==> config.mk <==
export PLATFORM = ihp-sg13g2
export DESIGN_NAME = ram_rr_arbiter_flat
export DESIGN_NICKNAME = d
export VERILOG_FILES = /design/src/rtl/ram_arb_pkg.sv /design/src/rtl/ram_rr_arbiter_if.sv /design/src/rtl/rr_grant2.sv /design/src/rtl/ram_rr_arbiter.sv /design/src/flat_wrapper.sv
export SDC_FILE = /design/constraint.sdc
export NUM_CORES = 1
export LEC_CHECK = 0
export BUFFER_PORTS_ARGS = -buffer_cell sg13g2_buf_2
export CORE_MARGIN = 30
export CORE_UTILIZATION = 40
export DETAILED_ROUTE_END_ITERATION = 12
export PLACE_DENSITY_LB_ADDON = 0.2
export SETUP_SLACK_MARGIN = 0.15
export SLEW_MARGIN = 20
export SYNTH_ARGS = -nofsm -noshare
export SYNTH_HDL_FRONTEND = slang
export SYNTH_SLANG_ARGS = --single-unit
==> constraint.sdc <==
create_clock -name clk -period 1.35 [get_ports clk]
set_clock_uncertainty 0.15 [all_clocks]
set_input_delay 0.405 -clock clk [delete_from_list [all_inputs] [get_ports clk]]
set_output_delay 0.405 -clock clk [all_outputs]
set_load 0.1 [all_outputs]
==> src/rtl/ram_arb_pkg.sv <==
// ram_arb_pkg: shared FSM state type, width defaults and port-index constants
//   for the two-port round-robin RAM arbiter.
package ram_arb_pkg;
    localparam int ADDR_W_DEF = 7;
    localparam int DATA_W_DEF = 8;
    typedef logic port_t;
    localparam port_t PORT0 = 1'b0;
    localparam port_t PORT1 = 1'b1;
    typedef enum logic [1:0] {IDLE, ACCESS, CAPTURE} state_t;
endpackage

==> src/rtl/ram_rr_arbiter_if.sv <==
// ram_rr_arbiter_if: bundle of both requester channels and the RAM side.
//   req0/1_*  : valid, we, addr, wdata in; ready out (accept pulse)
//   rsp0/1_*  : valid pulse and held read data out; err0/1 error pulse out
//   ram_*     : cs/read/write strobes, address, write data out; read data in
//   modport slave is the arbiter, modport master is requesters plus RAM.
interface ram_rr_arbiter_if #(
    parameter int ADDR_W = ram_arb_pkg::ADDR_W_DEF,
    parameter int DATA_W = ram_arb_pkg::DATA_W_DEF
);
    logic              req0_valid, req0_we, req0_ready;
    logic [ADDR_W-1:0] req0_addr;
    logic [DATA_W-1:0] req0_wdata;
    logic              req1_valid, req1_we, req1_ready;
    logic [ADDR_W-1:0] req1_addr;
    logic [DATA_W-1:0] req1_wdata;
    logic              rsp0_valid, rsp1_valid, err0, err1;
    logic [DATA_W-1:0] rsp0_rdata, rsp1_rdata;
    logic              ram_cs, ram_read, ram_write;
    logic [ADDR_W-1:0] ram_address;
    logic [DATA_W-1:0] ram_write_data, ram_read_data;

    modport slave (
        input  req0_valid, req0_we, req0_addr, req0_wdata,
        input  req1_valid, req1_we, req1_addr, req1_wdata,
        input  ram_read_data,
        output req0_ready, req1_ready, rsp0_valid, rsp1_valid,
        output rsp0_rdata, rsp1_rdata, err0, err1,
        output ram_cs, ram_read, ram_write, ram_address, ram_write_data
    );

    modport master (
        output req0_valid, req0_we, req0_addr, req0_wdata,
        output req1_valid, req1_we, req1_addr, req1_wdata,
        output ram_read_data,
        input  req0_ready, req1_ready, rsp0_valid, rsp1_valid,
        input  rsp0_rdata, rsp1_rdata, err0, err1,
        input  ram_cs, ram_read, ram_write, ram_address, ram_write_data
    );
endinterface

==> src/rtl/rr_grant2.sv <==
// rr_grant2: two-way round-robin grant.
//   i_req  : request bits, [0]=port 0, [1]=port 1
//   i_last : port granted most recently
//   o_gnt  : winning port index; o_valid : any request present
module rr_grant2 (
    input  logic [1:0] i_req,
    input  logic       i_last,
    output logic       o_gnt,
    output logic       o_valid
);
    assign o_valid = |i_req;
    // On a tie the port that did not win last time goes next.
    assign o_gnt   = (&i_req) ? ~i_last : i_req[1];
endmodule

==> src/rtl/ram_rr_arbiter.sv <==
// ram_rr_arbiter: round-robin arbiter and controller giving two requesters
//   access to one synchronous-read RAM (IDLE -> ACCESS [-> CAPTURE] -> IDLE).
//   clk, rst : rising-edge clock, synchronous active-high reset
//   bus      : ram_rr_arbiter_if.slave (requester channels and RAM side)
//   Build option RAM_ARB_RO1_EN: port 1 becomes read-only; its writes are
//   accepted, perform no access and raise err1 in the following cycle.
module ram_rr_arbiter
    import ram_arb_pkg::*;
#(
    parameter int ADDR_W = ADDR_W_DEF,
    parameter int DATA_W = DATA_W_DEF
) (
    input logic               clk,
    input logic               rst,
    ram_rr_arbiter_if.slave   bus
);
    state_t            r_state, w_state_nxt;
    port_t             r_last, r_port;
    logic              r_we, r_rsp0, r_rsp1, r_err1;
    logic [ADDR_W-1:0] r_addr;
    logic [DATA_W-1:0] r_wdata, r_rdata0, r_rdata1;
    logic              w_gnt, w_any, w_accept, w_acc, w_ro_err, w_req_we;
    logic [ADDR_W-1:0] w_req_addr;
    logic [DATA_W-1:0] w_req_wdata;

    rr_grant2 u_grant (
        .i_req   ({bus.req1_valid, bus.req0_valid}),
        .i_last  (r_last),
        .o_gnt   (w_gnt),
        .o_valid (w_any)
    );

    assign w_req_we    = w_gnt ? bus.req1_we    : bus.req0_we;
    assign w_req_addr  = w_gnt ? bus.req1_addr  : bus.req0_addr;
    assign w_req_wdata = w_gnt ? bus.req1_wdata : bus.req0_wdata;
    // Reset wins over any pending request in the same cycle.
    assign w_accept    = (r_state == IDLE) && w_any && !rst;
`ifdef RAM_ARB_RO1_EN
    assign w_ro_err    = (w_gnt == PORT1) && w_req_we;
`else
    assign w_ro_err    = 1'b0;
`endif
    // An accept that actually starts a RAM access.
    assign w_acc       = w_accept && !w_ro_err;

    always_ff @(posedge clk) begin
        r_state <= rst ? IDLE : w_state_nxt;
    end

    always_comb begin
        w_state_nxt = r_state;
        unique case (r_state)
            IDLE:    w_state_nxt = w_acc ? ACCESS : IDLE;
            ACCESS:  w_state_nxt = r_we ? IDLE : CAPTURE;
            CAPTURE: w_state_nxt = IDLE;
            default: w_state_nxt = IDLE;
        endcase
    end

    always_ff @(posedge clk) begin
        if (rst) begin
            r_last   <= PORT1;
            r_port   <= PORT0;
            r_we     <= 1'b0;
            r_addr   <= '0;
            r_wdata  <= '0;
            r_rdata0 <= '0;
            r_rdata1 <= '0;
            r_rsp0   <= 1'b0;
            r_rsp1   <= 1'b0;
            r_err1   <= 1'b0;
        end else begin
            r_rsp0 <= (r_state == CAPTURE) && (r_port == PORT0);
            r_rsp1 <= (r_state == CAPTURE) && (r_port == PORT1);
            r_err1 <= w_accept && w_ro_err;
            if (w_accept) r_last <= w_gnt;
            if (w_acc) begin
                r_port <= w_gnt;
                r_we   <= w_req_we;
                r_addr <= w_req_addr;
            end
            // Write data only moves for writes so reads leave it untouched.
            if (w_acc && w_req_we) r_wdata <= w_req_wdata;
            if (r_state == CAPTURE && r_port == PORT0) r_rdata0 <= bus.ram_read_data;
            if (r_state == CAPTURE && r_port == PORT1) r_rdata1 <= bus.ram_read_data;
        end
    end

    assign bus.req0_ready     = w_accept && (w_gnt == PORT0);
    assign bus.req1_ready     = w_accept && (w_gnt == PORT1);
    assign bus.rsp0_valid     = r_rsp0;
    assign bus.rsp1_valid     = r_rsp1;
    assign bus.rsp0_rdata     = r_rdata0;
    assign bus.rsp1_rdata     = r_rdata1;
    assign bus.err0           = 1'b0;
    assign bus.err1           = r_err1;
    assign bus.ram_cs         = (r_state == ACCESS);
    assign bus.ram_read       = (r_state == ACCESS) && !r_we;
    assign bus.ram_write      = (r_state == ACCESS) && r_we;
    assign bus.ram_address    = r_addr;
    assign bus.ram_write_data = r_wdata;
endmodule

==> src/flat_wrapper.sv <==
// flat-port wrapper written by rule: the top's interface ports become plain ports
module ram_rr_arbiter_flat import ram_arb_pkg::*;
#(
    parameter int ADDR_W = ADDR_W_DEF,
    parameter int DATA_W = DATA_W_DEF
)
  (clk, rst, bus_req0_valid, bus_req0_we, bus_req0_addr, bus_req0_wdata, bus_req1_valid, bus_req1_we, bus_req1_addr, bus_req1_wdata, bus_ram_read_data, bus_req0_ready, bus_req1_ready, bus_rsp0_valid, bus_rsp1_valid, bus_rsp0_rdata, bus_rsp1_rdata, bus_err0, bus_err1, bus_ram_cs, bus_ram_read, bus_ram_write, bus_ram_address, bus_ram_write_data);
  ram_rr_arbiter_if #(.ADDR_W(ADDR_W), .DATA_W(DATA_W)) bus_i ();
  input logic clk;
  input logic rst;
  input wire logic [$bits(bus_i.req0_valid)-1:0] bus_req0_valid;
  input wire logic [$bits(bus_i.req0_we)-1:0] bus_req0_we;
  input wire logic [$bits(bus_i.req0_addr)-1:0] bus_req0_addr;
  input wire logic [$bits(bus_i.req0_wdata)-1:0] bus_req0_wdata;
  input wire logic [$bits(bus_i.req1_valid)-1:0] bus_req1_valid;
  input wire logic [$bits(bus_i.req1_we)-1:0] bus_req1_we;
  input wire logic [$bits(bus_i.req1_addr)-1:0] bus_req1_addr;
  input wire logic [$bits(bus_i.req1_wdata)-1:0] bus_req1_wdata;
  input wire logic [$bits(bus_i.ram_read_data)-1:0] bus_ram_read_data;
  output wire logic [$bits(bus_i.req0_ready)-1:0] bus_req0_ready;
  output wire logic [$bits(bus_i.req1_ready)-1:0] bus_req1_ready;
  output wire logic [$bits(bus_i.rsp0_valid)-1:0] bus_rsp0_valid;
  output wire logic [$bits(bus_i.rsp1_valid)-1:0] bus_rsp1_valid;
  output wire logic [$bits(bus_i.rsp0_rdata)-1:0] bus_rsp0_rdata;
  output wire logic [$bits(bus_i.rsp1_rdata)-1:0] bus_rsp1_rdata;
  output wire logic [$bits(bus_i.err0)-1:0] bus_err0;
  output wire logic [$bits(bus_i.err1)-1:0] bus_err1;
  output wire logic [$bits(bus_i.ram_cs)-1:0] bus_ram_cs;
  output wire logic [$bits(bus_i.ram_read)-1:0] bus_ram_read;
  output wire logic [$bits(bus_i.ram_write)-1:0] bus_ram_write;
  output wire logic [$bits(bus_i.ram_address)-1:0] bus_ram_address;
  output wire logic [$bits(bus_i.ram_write_data)-1:0] bus_ram_write_data;
  assign bus_i.req0_valid = bus_req0_valid;
  assign bus_i.req0_we = bus_req0_we;
  assign bus_i.req0_addr = bus_req0_addr;
  assign bus_i.req0_wdata = bus_req0_wdata;
  assign bus_i.req1_valid = bus_req1_valid;
  assign bus_i.req1_we = bus_req1_we;
  assign bus_i.req1_addr = bus_req1_addr;
  assign bus_i.req1_wdata = bus_req1_wdata;
  assign bus_i.ram_read_data = bus_ram_read_data;
  assign bus_req0_ready = bus_i.req0_ready;
  assign bus_req1_ready = bus_i.req1_ready;
  assign bus_rsp0_valid = bus_i.rsp0_valid;
  assign bus_rsp1_valid = bus_i.rsp1_valid;
  assign bus_rsp0_rdata = bus_i.rsp0_rdata;
  assign bus_rsp1_rdata = bus_i.rsp1_rdata;
  assign bus_err0 = bus_i.err0;
  assign bus_err1 = bus_i.err1;
  assign bus_ram_cs = bus_i.ram_cs;
  assign bus_ram_read = bus_i.ram_read;
  assign bus_ram_write = bus_i.ram_write;
  assign bus_ram_address = bus_i.ram_address;
  assign bus_ram_write_data = bus_i.ram_write_data;
  ram_rr_arbiter #(.ADDR_W(ADDR_W), .DATA_W(DATA_W)) u_core (.clk(clk), .rst(rst), .bus(bus_i));
endmodule
==> ihp-sg13g2_excerpts/config.mk <==
# From ihp-sg13g2/config.mk (excerpt)
# The design's config.mk overrides what is set with ?=.
export DONT_USE_CELLS += \
sg13g2_lgcp_1 \
sg13g2_sighold \
sg13g2_slgcp_1 \
sg13g2_dfrbp_2
export IO_PLACER_V ?= Metal2
export IO_PLACER_H ?= Metal3
export CORE_MARGIN ?= 17.5
export PLACE_DENSITY ?= 0.65
export MIN_ROUTING_LAYER    ?= Metal2
export MAX_ROUTING_LAYER    ?= Metal5
==> ihp-sg13g2_excerpts/tech.lef <==
# From ihp-sg13g2/lef/sg13g2_tech.lef (excerpt)
LAYER Metal1
  TYPE ROUTING ;
  DIRECTION HORIZONTAL ;
  PITCH 0.42 ;
  WIDTH 0.16 ;
END Metal1
LAYER Metal2
  TYPE ROUTING ;
  DIRECTION VERTICAL ;
  PITCH 0.48 ;
  WIDTH 0.20 ;
END Metal2
LAYER Metal3
  TYPE ROUTING ;
  DIRECTION HORIZONTAL ;
  PITCH 0.42 ;
  WIDTH 0.20 ;
END Metal3
LAYER Metal4
  TYPE ROUTING ;
  DIRECTION VERTICAL ;
  PITCH 0.48 ;
  WIDTH 0.20 ;
END Metal4
LAYER Metal5
  TYPE ROUTING ;
  DIRECTION HORIZONTAL ;
  PITCH 0.42 ;
  WIDTH 0.20 ;
END Metal5
# From ihp-sg13g2/lef/sg13g2_stdcell.lef (excerpt)
SITE CoreSite
  CLASS CORE ;
  SIZE 0.48 BY 3.78 ;
END CoreSite
==> ihp-sg13g2_excerpts/setRC.tcl <==
# From ihp-sg13g2/setRC.tcl (excerpt)
# kohm/um and pF/um, for estimates until the routed wires are extracted.
set_layer_rc -layer Metal2 -resistance 2.53519E-03 -capacitance 1.69121E-04
set_layer_rc -layer Metal3 -resistance 1.54329E-03 -capacitance 1.82832E-04
set_layer_rc -layer Metal4 -resistance 6.31424E-04 -capacitance 1.66454E-04
set_layer_rc -layer Metal5 -resistance 6.84051E-04 -capacitance 8.57431E-05
set_wire_rc -signal -resistance 2.07259E-03 -capacitance 1.73072E-04
set_wire_rc -clock -resistance 2.48603E-03 -capacitance 1.44812E-04
==> ihp-sg13g2_excerpts/cells.lib <==
/* Excerpt of the cell library that the flow read, with its values unchanged. It holds, for a
   selection of cell families, the type with the most instances after synthesis of run 1. Some cells
   of the worst setup path after layout of run 1 are included. Some of that path's arcs have their
   delay table, with only the index points near the path's slews and loads. Other cells, attributes
   and tables are omitted. */
/* ihp-sg13g2/lib/sg13g2_stdcell_typ_1p20V_25C.lib */
library (sg13g2_stdcell_typ_1p20V_25C) {
  delay_model : table_lookup;
  capacitive_load_unit (1,pf);
  leakage_power_unit : "1pW";
  time_unit : "1ns";
  voltage_unit : "1V";
  nom_temperature : 25;
  nom_voltage : 1.2;
  operating_conditions (sg13g2_stdcell_typ_1p20V_25C) {
    process : 1;
    temperature : 25;
    voltage : 1.2;
  }
  lu_table_template (TIMING_DELAY_7x7ds1) {
    variable_1 : input_net_transition;
    variable_2 : total_output_net_capacitance;
  }
  cell (sg13g2_a21oi_1) {
    area : 9.072;
    cell_leakage_power : 114.477;
    pin (Y) {
      direction : "output";
      function : "!((A1*A2)+B1)";
    }
    pin (A1) {
      direction : "input";
      capacitance : 0.00301392;
    }
    pin (A2) {
      direction : "input";
      capacitance : 0.00304949;
    }
    pin (B1) {
      direction : "input";
      capacitance : 0.00287829;
    }
  }
  cell (sg13g2_buf_1) {
    area : 7.2576;
    pin (X) {
      direction : "output";
      function : "A";
      timing () {
        related_pin : "A";
        timing_sense : positive_unate;
        timing_type : combinational;
        cell_fall (TIMING_DELAY_7x7ds1) {
          index_1 ("0.0186, 0.0966");
          index_2 ("0.001, 0.0234");
          values ( \
            "0.0526983, 0.107891", \
            "0.0854813, 0.142136" \
          );
        }
      }
    }
    pin (A) {
      direction : "input";
      capacitance : 0.00226339;
    }
  }
  cell (sg13g2_buf_2) {
    area : 9.072;
    pin (X) {
      direction : "output";
      function : "A";
      timing () {
        related_pin : "A";
        timing_sense : positive_unate;
        timing_type : combinational;
        cell_rise (TIMING_DELAY_7x7ds1) {
          index_1 ("0.0186, 0.0966");
          index_2 ("0.001, 0.0468, 0.078");
          values ( \
            "0.0560683, 0.126202, 0.169967", \
            "0.0935084, 0.164723, 0.20844" \
          );
        }
      }
    }
    pin (A) {
      direction : "input";
      capacitance : 0.00261926;
    }
  }
  cell (sg13g2_dfrbpq_1) {
    area : 48.9888;
    cell_leakage_power : 510.516;
    pin (Q) {
      direction : "output";
      function : "IQ";
    }
    pin (CLK) {
      direction : "input";
      capacitance : 0.00276968;
    }
    pin (D) {
      direction : "input";
      capacitance : 0.00141962;
    }
    pin (RESET_B) {
      direction : "input";
      capacitance : 0.00508666;
    }
    ff (IQ,IQN) {
      clear : "RESET_B'";
      clocked_on : "CLK";
      next_state : "D";
    }
  }
  cell (sg13g2_inv_1) {
    area : 5.4432;
    cell_leakage_power : 63.0032;
    pin (Y) {
      direction : "output";
      function : "!(A)";
    }
    pin (A) {
      direction : "input";
      capacitance : 0.00286745;
    }
  }
  cell (sg13g2_nand2_1) {
    area : 7.2576;
    cell_leakage_power : 81.2456;
    pin (Y) {
      direction : "output";
      function : "!(A*B)";
    }
    pin (A) {
      direction : "input";
      capacitance : 0.00288593;
    }
    pin (B) {
      direction : "input";
      capacitance : 0.00297812;
    }
  }
  cell (sg13g2_nand2b_2) {
    area : 14.5152;
    pin (Y) {
      direction : "output";
      function : "!(!A_N*B)";
      timing () {
        related_pin : "A_N";
        timing_sense : positive_unate;
        timing_type : combinational;
        cell_fall (TIMING_DELAY_7x7ds1) {
          index_1 ("0.0186, 0.0966");
          index_2 ("0.001, 0.0468");
          values ( \
            "0.0842136, 0.188233", \
            "0.122387, 0.226631" \
          );
        }
      }
    }
    pin (A_N) {
      direction : "input";
      capacitance : 0.00219968;
    }
    pin (B) {
      direction : "input";
      capacitance : 0.00561566;
    }
  }
  cell (sg13g2_nor2_1) {
    area : 7.2576;
    cell_leakage_power : 82.9235;
    pin (Y) {
      direction : "output";
      function : "!(A+B)";
    }
    pin (A) {
      direction : "input";
      capacitance : 0.00304068;
    }
    pin (B) {
      direction : "input";
      capacitance : 0.00291906;
    }
  }
  cell (sg13g2_nor2_2) {
    area : 10.8864;
    pin (Y) {
      direction : "output";
      function : "!(A+B)";
      timing () {
        related_pin : "A";
        timing_sense : negative_unate;
        timing_type : combinational;
        cell_fall (TIMING_DELAY_7x7ds1) {
          index_1 ("0.0186, 0.0966");
          index_2 ("0.001, 0.0234, 0.039");
          values ( \
            "0.0236448, 0.0508169, 0.0683908", \
            "0.0488899, 0.091966, 0.11369" \
          );
        }
      }
    }
    pin (A) {
      direction : "input";
      capacitance : 0.00580332;
    }
    pin (B) {
      direction : "input";
      capacitance : 0.00560432;
    }
  }
}
# Word-level counts from Yosys, hierarchy flattened

Cells that the tools add are included.

Bits in registers: 38
Latch bits: 0
Bits in writable memories: 0
Bits in read-only memories: 0
Output and inout bits: 40
Logic and storage cells: 36
Memories: 0

$add $sub $neg: 0
Multiply operators: 0
Div/mod/pow operators: 0
$lt $le $gt $ge: 0
Eq/ne operators: 2
Shift operators: 0
Mux-type cells: 7
Bitwise gates (word level): 3
Reductions and logical operators: 14

Operators with widths:

| operator             | number |
|---|---|
| $logic_and A1 B1 Y1  | 9 |
| $mux W8              | 1 |
| $mux W7              | 1 |
| $pmux W2 S2          | 1 |
| $mux W1              | 3 |
| $not A1 Y1           | 3 |
| $eq A2 B1 Y1 const B | 1 |
| $eq A2 B2 Y1 const B | 1 |
| $logic_not A1 Y1     | 2 |
| $logic_not A2 Y1     | 1 |
| $mux W2              | 1 |
| $reduce_and A2 Y1    | 1 |
| $reduce_or A2 Y1     | 1 |

# Logic depth before layout (Yosys ltp)

Gate-level depths: netlist of run 1.

Word-level depth: 5
Mapped depth: 7
Gate-level depth less buffers: 5

# Modules after synthesis

A second synthesis of run 1 with hierarchy kept.

Cells, all modules: 180
Area, all modules: 3427.4 um^2

By module, submodules not included:

| module         | times used | cells each | area an instance (um^2) | seq. area each (um^2) |
|---|---|---|---|---|
| ram_rr_arbiter | 1          | 177        | 3403.8                  | 1861.6 |
| rr_grant2      | 1          | 3          | 23.6                    | 0.0 |

# Worst setup path after synthesis of run 1

Ideal clock, no wire load.

Kind: input to output
Start: in bus_req1_valid
End: out bus_req0_ready
Arrival: 1.368 ns
Required time: 0.795 ns
Slack: -0.573 ns
Cell stages on the path: 5
Cells stage by stage: buf_8 > nor2_1 > nand2b_2 > buf_2 > nor2_1

Cells in the longest elaborated chain, start to end: 4
Elaborated cells on any way between the ends: 7
Classes of those cells: 1 x mux; 1 x bitwise; 5 x reduce/logical

Ends and longest elaborated chain:

| what                                                         | RTL line                                   | text |
|---|---|---|
| start, declared                                              | flat_wrapper.sv:15                         | `input wire logic [$bits(bus_i.req1_valid)-1:0] bus_req1_valid;` |
| $reduce_and A2 Y1 / $reduce_or A2 Y1 (equally long branches) | rr_grant2.sv:13, rr_grant2.sv:11           |  |
| $mux W1 / $logic_and A1 B1 Y1 (equally long branches)        | rr_grant2.sv:13, ram_rr_arbiter.sv:37      |  |
| $not A1 Y1 / $logic_and A1 B1 Y1 (equally long branches)     | ram_rr_arbiter.sv:89, ram_rr_arbiter.sv:37 |  |
| $logic_and A1 B1 Y1 *                                        | ram_rr_arbiter.sv:89                       | `assign bus.req0_ready = w_accept && (w_gnt == PORT0);` |
| end, declared                                                | flat_wrapper.sv:20                         | `output wire logic [$bits(bus_i.req0_ready)-1:0] bus_req0_ready;` |

Every way passes the cells marked *; elsewhere a longest branch is shown, timed or not.

# Worst setup path after layout of run 1

Start: in bus_req0_valid
End: out bus_req0_ready

Cells in the longest elaborated chain, start to end: 4
Elaborated cells on any way between the ends: 7
Classes of those cells: 1 x mux; 1 x bitwise; 5 x reduce/logical

Ends and longest elaborated chain:

| what                                                         | RTL line                                   | text |
|---|---|---|
| start, declared                                              | flat_wrapper.sv:11                         | `input wire logic [$bits(bus_i.req0_valid)-1:0] bus_req0_valid;` |
| $reduce_and A2 Y1 / $reduce_or A2 Y1 (equally long branches) | rr_grant2.sv:13, rr_grant2.sv:11           |  |
| $mux W1 / $logic_and A1 B1 Y1 (equally long branches)        | rr_grant2.sv:13, ram_rr_arbiter.sv:37      |  |
| $not A1 Y1 / $logic_and A1 B1 Y1 (equally long branches)     | ram_rr_arbiter.sv:89, ram_rr_arbiter.sv:37 |  |
| $logic_and A1 B1 Y1 *                                        | ram_rr_arbiter.sv:89                       |  |

Marked as above.

# Cells and area after synthesis of run 1, for the excerpt's cell types

Cells by type:

| cell             | number | area (um^2) |
|---|---|---|
| dfrbpq_1         | 38     | 1861.6 |
| nand2_1          | 37     | 268.5 |
| a21oi_1          | 27     | 244.9 |
| nor2_1           | 20     | 145.2 |
| inv_1            | 18     | 98.0 |
| buf_1            | 8      | 58.1 |
| buf_2            | 3      | 27.2 |
| nand2b_2         | 1      | 14.5 |
| other types (16) | 63     | 745.7 |
| all cells        | 215    | 3463.7 |

# Cell delays on the worst setup path of the routed design of run 1

Extracted parasitics: loads include the wires, and delays are computed at the effective capacitance, not at the whole load.

Kind: input to output
Arrival at the input port: 0.4050 ns

Arcs:

| cell     | pins   | edges      | wire delay to the input (ns) | input slew (ns) | fanout | output load (pF) | arc delay (ns) |
|---|---|---|---|---|---|---|---|
| buf_2    | A->X   | rise->rise | 0.0001                       | 0.0001          | 2      | 0.0142           | 0.0673 |
| nor2_2   | A->Y   | rise->fall | 0.0001                       | 0.0386          | 1      | 0.0068           | 0.0382 |
| nand2b_2 | A_N->Y | fall->fall | 0.0001                       | 0.0250          | 3      | 0.0197           | 0.1296 |
| buf_1    | A->X   | fall->fall | 0.0003                       | 0.0777          | 1      | 0.0078           | 0.0947 |
| nor2_2   | A->Y   | fall->rise | 0.0001                       | 0.0347          | 1      | 0.0200           | 0.1021 |
| buf_16   | A->X   | rise->rise | 0.0004                       | 0.1026          | 1      | 0.1036           | 0.1152 |

Arrival: 0.9552 ns
Required time: 0.7950 ns
Slack: -0.1602 ns

==> key figures, run 1 <==
GRT
  – Initial antenna violation count: 0
  – Total gr overflow: 0
  – First-pass GRT wire length: 13.01 mm
  – Tot GR Track Use: 5.163%
  – Vias in the first global route: 1911
  – Largest net degree at the start of global routing: 9

Floorplan
  – Die Y-Extent: 153.1 um
  – Core Area: 8404 sq um
  – Initial Utilization: 41.21%
  – Width of the die: 153.1 um
  – Cell Rows: 24
  – Die area: 23430 sq um
  – N_taps: 0
  – Top-Level Pins: 84

Timing
  – Slew margin rel.: 92.22%
  – Slew Limit Fails: 0
  – Final setup vio count: 6
  – Final worst slack: -0.1603 ns
  – Max-fanout violation count: 0
  – Tightest Pin Transition: 0.1950 ns
  – RSZ-0062 raised after global routing: true
  – Final min period: 1.510 ns
  – Peak Freq: 662.1 MHz
  – Final Cycle Share: 111.9%
  – Final hold violations: 0

Finish
  – N_diodes: 0
  – Share of cells above drive strength 1: 33.16%
  – Multi-input logic area: 1375 sq um
  – Util after Layout: 63.75%
  – Nets: 418
  – FILL cells: 443
  – Fin cells: 374
  – Area grow syn2layout: 54.69%
  – Most common cell after layout, fill and taps aside: buf_2
  – Register area: 1865 sq um
  – Most frequent cells in the layout: buf_2, tiehi, nand2_1, buf_4, dfrbpq_1

Worst setup path
  – Worst Path Required: 0.80 ns
  – Setup crit start kind: input port
  – Nature of the critical path endpoint: output port
  – Worst setup startpoint: bus_req0_valid
  – Crit Path Class: in -> out
  – Setup crit end: bus_req0_ready
  – RR Startpoint: u_core.r_state[0]$_SDFF_PP0_
  – Reg2reg end: u_core.r_port$_SDFFE_PP0P_
  – Reg2reg setup slack: -0.13 ns
  – Worst R2R Path Depth: 14
  – CP Max Fanout: 3
  – Crit path DAT: 0.96 ns

Synthesis
  – FF+latch count, synth: 38
  – Synth warn: 1
  – Share of synthesized area occupied by flip-flops and latches: 53.75%
  – Synth Area per Inst: 16.11 sq um
  – Synth Flop Type: dfrbpq_1
  – Mapped Cells: 215
  – Yosys cell types: 24
  – Cell area after synthesis: 3464 sq um

Power
  – Switch Pwr: 0.6175 mW
  – Switching share of total power: 23.00%
  – Peak supply drop: 0.004371 V
  – LEAKAGE: 231.4 nW
  – Clock power share: 18.4%
  – Internal: 2.066 mW
  – Pwr dens: 501.0 nW/um^2
  – Reg power frac: 60.2%
  – Logic pwr share: 21.4%

Clocking
  – Post-CTS Hold Fix Bufs: 0
  – Inserted Clock Buffers: 9
  – CTS tree: done
  – Clk Latency, worst-skew pair: 0.23 ns
  – Max Root-Sink Buffers: 2
  – H-Tree Depth: 3
  – Clk sink count: 38
  – Clock transition at path regs: 0.04 ns
  – Clock tree root buffer cell: buf_4

Routing
  – DRC marker count from the first detailed-route iteration: 75
  – WL/cell: 23.79 um
  – Routed Antenna Nets: 0
  – DRT Wirelength: 8.899 mm
  – Vias per inst: 4.807
  – Vias: 1798
  – Drt pass-1 iters: 4
  – DRC Markers: 0

Place
  – RePlAce Congestion: 0.5337
  – Post-DP HPWL: 7.278 mm
  – Placed cell count: 347
  – Port buffer count: 81

Worst hold path
  – Worst Hold Class: reg -> reg

Outcome
  – Run status: finished with violations
  – Failing checks: negative setup slack

Flow run
  – MaxCap Viol Count: 0
-- kinds of logic after synthesis --
logic type      synth area share (%)
compound gates                 10.69
buf+inv                        7.124
flops                          53.75
mux                            4.191
other cells                   0.4191
simple gates                   23.83
-- critical path: stages --
cell	delay, ns
buf_2	0.07
nor2_2	0.04
nand2b_2	0.13
buf_1	0.09
nor2_2	0.10
buf_16	0.12
-- routing by layer --
metal   vias to the layer above  track usage [%]  wire length [um]  share of wire (%)
Metal5                        -                0                 0                  0
Metal4                        0                0                72               0.81
Metal3                       15            8.294              3985                 45
Metal2                      768            12.86              4841                 54
Metal1                     1015                -                 -                  -
-- per-stage QoR --
| stage | setup slack [ns] | hold WS [ns] | power (mW) | setup TNS [ns] | area, sq um |
|---|---|---|---|---|---|
| 2_1_floorplan | -0.2486 | 0.1261 | 1.978 | -0.3065 | 3819 |
| 3_3_place_gp | -0.1534 | 0.1355 | 2.115 | -3.311 | 4701 |
| 3_5_place_dp | -0.2000 | 0.1396 | 2.122 | -4.047 | 4701 |
| 4_1_cts | -0.1123 | 0.1487 | 2.668 | -0.4525 | 5173 |
| 5_1_grt | -0.2109 | 0.1626 | 2.778 | -0.9159 | 5358 |
| 6_report | -0.1603 | 0.1502 | 2.684 | -0.5663 | 5358 |
-- how the worst min path moves through the flow --
stage,from,endpoint,slack (ns),cells after the start
after detailed placement,u_core.bus.rsp0_rdata[3]$_SDFFE_PP0P_,u_core.bus.rsp0_rdata[3]$_SDFFE_PP0P_,0.14,2
after global routing,u_core.bus.rsp0_rdata[4]$_SDFFE_PP0P_,u_core.bus.rsp0_rdata[4]$_SDFFE_PP0P_,0.16,2
after floorplan,u_core.r_we$_SDFFE_PP0P_,u_core.r_state[1]$_SDFF_PP0_,0.13,1
after CTS,u_core.bus.rsp0_rdata[3]$_SDFFE_PP0P_,u_core.bus.rsp0_rdata[3]$_SDFFE_PP0P_,0.15,2
final,u_core.bus.rsp0_rdata[3]$_SDFFE_PP0P_,u_core.bus.rsp0_rdata[3]$_SDFFE_PP0P_,0.15,2
after global placement,u_core.bus.rsp0_rdata[5]$_SDFFE_PP0P_,u_core.bus.rsp0_rdata[5]$_SDFFE_PP0P_,0.14,2
-- layout make-up --
cell class / count / share of cell area [%]
Multi-Input combinational cell: 142 / 25.67
Clock inverter: 2 / 0.2032
Inverter: 19 / 2.370
Tie cell: 40 / 5.418
Sequential cell: 38 / 34.81
Timing Repair Buffer: 124 / 29.09
Clock buffer: 9 / 2.438
-- flip-flops by register name (all words and copies together), names as in the netlist --
register	flops
u_core.bus.ram_address	7
u_core.bus.ram_write_data	8
u_core.bus.rsp0_rdata	8
u_core.bus.rsp0_valid	1
u_core.bus.rsp1_rdata	8
u_core.bus.rsp1_valid	1
u_core.r_last	1
u_core.r_port	1
u_core.r_state	2
u_core.r_we	1
-- power by group through the flow --
stage,Clock [mW],Combinational [mW],Sequential (mW)
6_report,0.493,0.576,1.62
5_1_grt,0.552,0.608,1.62
4_1_cts,0.512,0.543,1.61
3_5_place_dp,0,0.494,1.63
3_3_place_gp,0,0.489,1.63
2_1_floorplan,0,0.202,1.78
-- timing repair --
action / 4_1_cts / 5_1_grt
cloned: 0 / 0
resized for setup: 42 / 21
setup buffers: 11 / 5
endpoints found under the setup margin: 55 / 43
pin swaps: 2 / 1
-- cells in the mapped netlist (all sizes together) (3+ instances only) --
| cell | n | share of area (%) |
|---|---|---|
| and3 | 8 | 2.9 |
| nand2b | 3 | 0.94 |
| inv | 19 | 3.1 |
| nand2 | 38 | 8.1 |
| mux2 | 8 | 4.2 |
| and2 | 3 | 0.79 |
| nor3 | 16 | 4.2 |
| dfrbpq | 38 | 54 |
| a21oi | 27 | 7.1 |
| nor2b | 10 | 2.7 |
| buf | 14 | 4.0 |
| a221oi | 8 | 3.4 |
| nor2 | 20 | 4.2 |
Power figures use the tool's default switching activity.
==> inputs of run 2 (changes only) <==
- ABC_AREA: unset -> 1
==> run 2 against run 1 <==
Net effect: the run still ends with negative setup slack unresolved; wire length shrank 3.6%; register-to-register slack improved by 0.24 ns; first-iteration DRC count shrank 21%; total power is 1.9% higher; area after synthesis decreased by 2.4%; sequential cell count did not move; largest power group unchanged; highest routed layer unchanged; utilization up 0.56 points.
==> key figures, run 2 <==
Place
  – Port buffer count: 81 (unchanged)
  – Placed cell count: 366 (+5.5%)
  – Post-DP HPWL: 6.992 mm (-3.9%)
  – RePlAce Congestion: 0.5589 (+4.7%)

Timing
  – Final min period: 1.457 ns (-0.05322 ns)
  – Tightest Pin Transition: 0.1714 ns (-0.02362 ns)
  – Final Cycle Share: 107.9% (-3.9 points)
  – RSZ-0062 raised after global routing: true
  – Max-fanout violation count: 0 (unchanged)
  – Peak Freq: 686.3 MHz (+3.7%)
  – Slew margin rel.: 93.16% (+0.94 points)
  – Final worst slack: -0.1070 ns (+0.05322 ns)
  – Slew Limit Fails: 0 (unchanged)
  – Final setup vio count: 2 (-4)
  – Final hold violations: 0 (unchanged)
  – Hold Slack: 0.1395 ns (-0.01072 ns)

Power
  – Design Power: 2.734 mW (+1.9%)
  – LEAKAGE: 219.6 nW (-5.1%)
  – Pwr dens: 511.1 nW/um^2 (+2.0%)
  – Peak supply drop: 0.004624 V (+5.8%)

Synthesis
  – Largest cells by area after synthesis: dfrbpq_1, nand2_1, a21oi_1
  – Yosys cell types: 18 (-25%)
  – Cell area after synthesis: 3382 sq um (-2.4%)
  – Post-synth top cells: nand2_1, dfrbpq_1, inv_1
  – Synth warn: 1 (unchanged)
  – FF+latch count, synth: 38 (unchanged)
  – Share of synthesized area occupied by flip-flops and latches: 55.04% (+1.3 points)
  – Mapped Cells: 232 (+7.9%)
  – Post-synth top area share: 55.04% (+1.3 points)
  – Synth Flop Type: dfrbpq_1
  – Count leader, synth: nand2_1
  – Post-synth top area cell: dfrbpq_1
  – Synth Area per Inst: 14.58 sq um (-9.5%)

Clocking
  – Clock transition at path regs: 0.04 ns (about the same)
  – Max Root-Sink Buffers: 2 (unchanged)
  – Clock tree root buffer cell: buf_4
  – Inserted Clock Buffers: 9 (unchanged)
  – H-Tree Depth: 3 (unchanged)
  – Clk Latency, worst-skew pair: 0.23 ns (about the same)
  – Clk sink count: 38 (unchanged)
  – CTS tree: done

GRT
  – Metal3 GRT Util: 7.837% (-0.46 points)
  – Largest net degree at the start of global routing: 9 (unchanged)
  – Total gr overflow: 0 (unchanged)
  – Metal2 Use GR: 12.79% (-0.074 points)
  – First-pass GRT wire length: 12.59 mm (-3.3%)
  – GR Metal4 Demand/Resource: 0.1350% (+0.14 points)
  – Tot GR Track Use: 5.046% (-0.12 points)
  – Initial antenna violation count: 0 (unchanged)
  – Most Used Layer, Global Route: Metal2
  – Vias in the first global route: 1865 (-2.4%)

Floorplan
  – Die Y-Extent: 152.0 um (-0.72%)
  – Initial Utilization: 40.66% (-0.55 points)
  – N_taps: 0 (unchanged)
  – Top-Level Pins: 84 (unchanged)
  – Width of the die: 152.0 um (-0.72%)
  – Die area: 23090 sq um (-1.4%)
  – Core Area: 8317 sq um (-1.0%)
  – Cell Rows: 24 (unchanged)

Worst setup path
  – CP Max Fanout: 2 (-1)
  – Reg2reg setup slack: 0.11 ns (+0.24 ns)
  – Crit path DAT: 0.90 ns (-0.06 ns)
  – Nature of the critical path endpoint: output port
  – Crit Path Class: in -> out
  – Worst Path Required: 0.80 ns (about the same)
  – Worst R2R Path Depth: 11 (-3)
  – Crit-path cells: buf_16 -> inv_16 -> nand2_2 -> nor2_2 -> nand2_2 -> nor2_2 -> buf_16
  – Crit path max-delay cell type: buf_16
  – Crit path largest cell delay: 0.11 ns (-0.02 ns)
  – Setup crit start kind: input port

Routing
  – DRT Wirelength: 8.583 mm (-3.6%)
  – Routed Antenna Nets: 0 (unchanged)
  – Vias per inst: 4.562 (-5.1%)
  – Vias: 1802 (+0.22%)
  – DRC marker count from the first detailed-route iteration: 59 (-21%)
  – Drt pass-1 iters: 4 (unchanged)
  – DRC Markers: 0 (unchanged)
  – WL/cell: 21.73 um (-8.7%)

Finish
  – Share of cells above drive strength 1: 32.91% (-0.24 points)
  – Util after Layout: 64.31% (+0.56 points)
  – N_diodes: 0 (unchanged)
  – Nets: 434 (+3.8%)
  – Area grow syn2layout: 58.15%
  – Most frequent cells in the layout: nand2_1, buf_2, buf_4, tiehi, dfrbpq_1
  – Fin cells: 395 (+5.6%)
  – FILL cells: 462 (+4.3%)

Outcome
  – Run status: finished with violations
  – Failing checks: negative setup slack

Worst hold path
  – Worst Hold Class: reg -> reg
  – Hold path cells: 2 (unchanged)

Flow run
  – MaxCap Viol Count: 0 (unchanged)
==> run 2: critical path, delay by kind of cell <==
kind          cells  cell delay, ns
simple gates      4            0.30
buf+inv           3            0.19
==> run 2: cell type report <==
type | count | area [sq um] | share of cell area [%]
clock inverters | 2 | 10.89 | 0.2035
flip-flops and latches | 38 | 1865 | 34.87
inverters | 36 | 243.1 | 4.545
multi-input cells | 144 | 1268 | 23.71
tie cells | 40 | 290.3 | 5.427
clock buffers | 14 | 166.9 | 3.121
repair buffers | 121 | 1504 | 28.12
==> run 2: final timing paths <==
check	start	endpoint
max reg2reg	u_core.r_state[1]$_SDFF_PP0_	u_core.bus.ram_write_data[7]$_SDFFE_PP0P_
min	u_core.bus.rsp1_rdata[7]$_SDFFE_PP0P_	u_core.bus.rsp1_rdata[7]$_SDFFE_PP0P_
min reg2reg	u_core.bus.rsp1_rdata[7]$_SDFFE_PP0P_	u_core.bus.rsp1_rdata[7]$_SDFFE_PP0P_
max	rst	bus_req0_ready
==> run 2: kinds of logic (layout without fill, tap and decap cells) <==
logic type | count (synthesis) | count (layout) | share of synthesized area (%)
flip-flops | 38 | 38 | 55.04
AO/OA/AOI/OAI | 57 | 57 | 15.45
other | 2 | 40 | 0.4292
buffers and inverters | 48 | 173 | 8.745
AND/OR/NAND/NOR | 87 | 87 | 20.33
==> run 2: power breakdown <==
group / total, mW / internal, mW / switching (mW)
clock network: 0.555 / 0.290 / 0.265
registers: 1.61 / 1.59 / 0.0212
logic: 0.567 / 0.208 / 0.358
total: 2.73 / 2.09 / 0.645
==> run 2: repair_timing <==
item	4_1_cts	5_1_grt
setup endpoints to repair	52	32
resized for setup	44	22
setup buffers	2	11
pin swaps	4	6
hold buffers	0	0
hold endpoints to repair	0	0
==> run 2: per-layer routing <==
metal	routed length, um	up-vias
Metal1	-	1034
Metal4	154	0
Metal2	4725	749
Metal5	0	-
Metal3	3703	19
==> run 2: metrics by stage <==
stage	TNS, ns	area [sq um]	setup slack (ns)
detailed placement	-2.552	4696	-0.1992
global placement	-1.753	4696	-0.1604
global route	-0.3601	5349	-0.1618
floorplan	-0.5761	3743	-0.2391
CTS	-0.2028	5144	-0.1068
finish	-0.1655	5349	-0.1070
==> inputs of run 3 (changes only) <==
- SYNTH_HIERARCHICAL: unset -> 1
==> run 3 against run 2 <==
Net effect: design area up 5.2%; register-to-register slack worse by 0.24 ns; the flow still finishes with violations (negative setup slack); die area up 0.36%.
==> key figures, run 3 <==
Routing
  – WL/cell: 21.61 um (-0.56%)
  – Vias: 1860 (+3.2%)
  – DRC marker count from the first detailed-route iteration: 84 (+42%)
  – DRT Wirelength: 8.794 mm (+2.5%)
  – Vias per inst: 4.570 (+0.18%)
  – DRC Markers: 0 (unchanged)
  – Routed Antenna Nets: 0 (unchanged)
  – Drt pass-1 iters: 4 (unchanged)

Finish
  – Area grow syn2layout: 65.39%
  – Most common cell after layout, fill and taps aside: buf_2
  – Register area: 1867 sq um (about the same)
  – Most frequent cells in the layout: buf_2, buf_4, buf_1, tiehi
  – N_diodes: 0 (unchanged)
  – Share of cells above drive strength 1: 37.84% (+4.9 points)
  – FILL cells: 434 (-6.1%)
  – Multi-input logic area: 1337 sq um (+5.4%)
  – Nets: 451 (+3.9%)

Worst hold path
  – Hold_sp: u_core/bus.rsp1_rdata[5]$_SDFFE_PP0P_
  – Worst Hold Class: reg -> reg

Timing
  – Tightest Pin Transition: 0.1480 ns (-0.02335 ns)
  – Final worst slack: -0.1899 ns (-0.08292 ns)
  – Slew Limit Fails: 0 (unchanged)
  – RSZ-0062 raised after global routing: true
  – Final min period: 1.540 ns (+0.08292 ns)
  – Final hold violations: 0 (unchanged)
  – Setup TNS: -0.8116 ns (-0.6461 ns)
  – Slew margin rel.: 94.10% (+0.93 points)
  – Peak Freq: 649.4 MHz (-5.4%)
  – Max-fanout violation count: 0 (unchanged)
  – Final Cycle Share: 114.1% (+6.1 points)
  – Final setup vio count: 7 (+5)

Power
  – Pwr dens: 512.6 nW/um^2 (+0.29%)
  – Clock power share: 17.4% (-2.9 points)
  – Switching share of total power: 25.60% (+2.0 points)
  – Reg power frac: 57.0% (-2.0 points)
  – Peak supply drop: 0.003784 V (-18%)
  – Internal: 2.146 mW (+2.7%)
  – LEAKAGE: 214.7 nW (-2.2%)
  – Switch Pwr: 0.7384 mW (+15%)
  – Logic pwr share: 25.5% (+4.8 points)

GRT
  – Total gr overflow: 0 (unchanged)
  – Initial antenna violation count: 0 (unchanged)
  – First-pass GRT wire length: 13.28 mm (+5.6%)
  – Tot GR Track Use: 5.202% (+0.16 points)
  – Largest net degree at the start of global routing: 9 (unchanged)
  – Vias in the first global route: 1963 (+5.3%)

Worst setup path
  – Crit-path cells: buf_16 -> nand2b_1 -> nand2_1 -> nor2_2 -> inv_2 -> buf_1 -> buf_1 -> buf_1 -> buf_1 -> buf_1 -> buf_1 -> buf_2 -> buf_1 -> buf_2 -> buf_8 -> nand2_2 -> nand3_1
  – Nature of the critical path endpoint: flip-flop
  – Crit path buf inv count: 12 (+9)
  – Crit Path Class: in -> reg
  – Worst Path Required: 1.29 ns (+0.49 ns)
  – Crit path largest cell delay: 0.08 ns (-0.03 ns)
  – Crit path max-delay cell type: nor2_2
  – CP Max Fanout: 2 (unchanged)
  – RR Startpoint: u_core/r_state[1]$_SDFF_PP0_
  – Cell mode on critical path: buf_1
  – Top delay family on crit path: buffers and inverters
  – Crit path DAT: 1.48 ns (+0.58 ns)
  – Worst setup startpoint: bus_req0_valid
  – Setup crit start kind: input port

Outcome
  – Failing checks: negative setup slack
  – Run status: finished with violations

Synthesis
  – Cell area after synthesis: 3402 sq um (+0.59%)
  – Compound-Gate Fraction of Synth Area: 14.83% (-0.62 points)
  – Post-synthesis mux area share: 0% (unchanged)
  – Largest cells by area after synthesis: dfrbpq_1, a21oi_1, nor2b_1
  – Synth Flop Type: dfrbpq_1
  – Post-synth top area cell: dfrbpq_1
  – Synth Area per Inst: 14.99 sq um (+2.8%)
  – Yosys cell types: 19 (+1)
  – FF+latch count, synth: 38 (unchanged)
  – Synth warn: 5 (+4)
  – Fraction of the mapped netlist area in simple logic gates: 21.44% (+1.1 points)
  – Xor and xnor fraction of the mapped netlist area: 0% (unchanged)
  – Largest family of logic cells by synthesized area: simple AND/OR/NAND/NOR gates
  – Post-synth top cells: a21oi_1, dfrbpq_1, nand2_1, nor2b_1, inv_1
  – Mapped Cells: 227 (-2.2%)
  – Share of synthesized area occupied by flip-flops and latches: 54.72% (-0.32 points)
  – Post-synth top area share: 54.72% (-0.32 points)

Floorplan
  – Width of the die: 152.2 um (+0.18%)
  – Die area: 23170 sq um (+0.36%)
  – Core Area: 8317 sq um (unchanged)
  – Cell Rows: 24 (unchanged)
  – Die Y-Extent: 152.2 um (+0.18%)
  – Top-Level Pins: 84 (unchanged)
  – Initial Utilization: 40.90% (+0.24 points)
  – N_taps: 0 (unchanged)

Clocking
  – Post-CTS Hold Fix Bufs: 0 (unchanged)
  – Clk sink count: 38 (unchanged)
  – Clock tree root buffer cell: buf_4
  – CTS tree: done
  – H-Tree Depth: 3 (unchanged)
  – Clock transition at path regs: 0.04 ns (about the same)
  – Inserted Clock Buffers: 9 (unchanged)
  – Clk Latency, worst-skew pair: 0.22 ns (about the same)
  – Max Root-Sink Buffers: 2 (unchanged)

Place
  – Port buffer count: 81 (unchanged)
  – RePlAce Congestion: 0.5362 (-4.1%)
  – Post-DP HPWL: 6.827 mm (-2.3%)
  – DP Worst Slack: -0.2296 ns (-0.03040 ns)

Flow run
  – MaxCap Viol Count: 0 (unchanged)
-- run 3: cells by family (layout without fill, tap and decap cells) --
logic type,count (synthesis),count (layout)
other cells,2,40
compound gates,55,55
flops,38,38
simple gates,87,87
buf+inv,45,187
-- run 3: layout make-up --
cell class,instances,area share [%]
tie cells,40,5.160
clock buffers,9,2.322
multi-input cells,142,23.77
inverters,31,3.612
repair buffers,145,31.76
flip-flops and latches,38,33.18
clock inverters,2,0.1935
-- run 3: path summary, 6_finish.rpt --
check,endpoint,slack (ns),cells past startpoint
hold reg to reg,u_core/bus.rsp1_rdata[5]$_SDFFE_PP0P_,0.14,2
setup reg to reg,u_core/r_last$_SDFFE_PP1P_,-0.13,16
setup / recovery,u_core/r_last$_SDFFE_PP1P_,-0.19,17
hold / removal,u_core/bus.rsp1_rdata[5]$_SDFFE_PP0P_,0.14,2
-- run 3: through the flow --
step	total power [mW]	util, %	hold slack [ns]	cell area (sq um)	cells
after detailed placement	2.261	56.94	0.1281	4736	368
after floorplan	2.077	-	0.1398	3738	265
after global routing	2.992	67.65	0.1657	5626	407
after CTS	2.860	65.12	0.1404	5416	404
after global placement	2.255	56.94	0.1253	4736	368
final	2.884	67.65	0.1393	5626	407
-- run 3: worst min-delay path, stage by stage, from the launching register on --
cell and delay [ns]:
dfrbpq_1 0.18, inv_1 0.03, a21oi_1 0.05
-- run 3: metal layers --
layer   vias up  wire, um  track usage [%]
Metal1     1060         -                -
Metal2      790      5324            13.91
Metal3       10      3438            7.635
Metal4        0        31                0
Metal5        -         0                0
-- run 3: what timing repair did --
item	in CTS	in global routing
cloned	0	0
hold endpoints to repair	0	0
setup buffers	25	3
gates resized for setup	59	37
pin swaps	7	4
endpoints found under the setup margin	45	54
-- run 3: power by group through the flow --
stage | Clock (mW) | Sequential [mW] | Combinational (mW)
2_1_floorplan | 0 | 1.87 | 0.203
3_3_place_gp | 0 | 1.66 | 0.600
3_5_place_dp | 0 | 1.66 | 0.604
4_1_cts | 0.520 | 1.64 | 0.698
5_1_grt | 0.558 | 1.65 | 0.785
6_report | 0.503 | 1.64 | 0.737
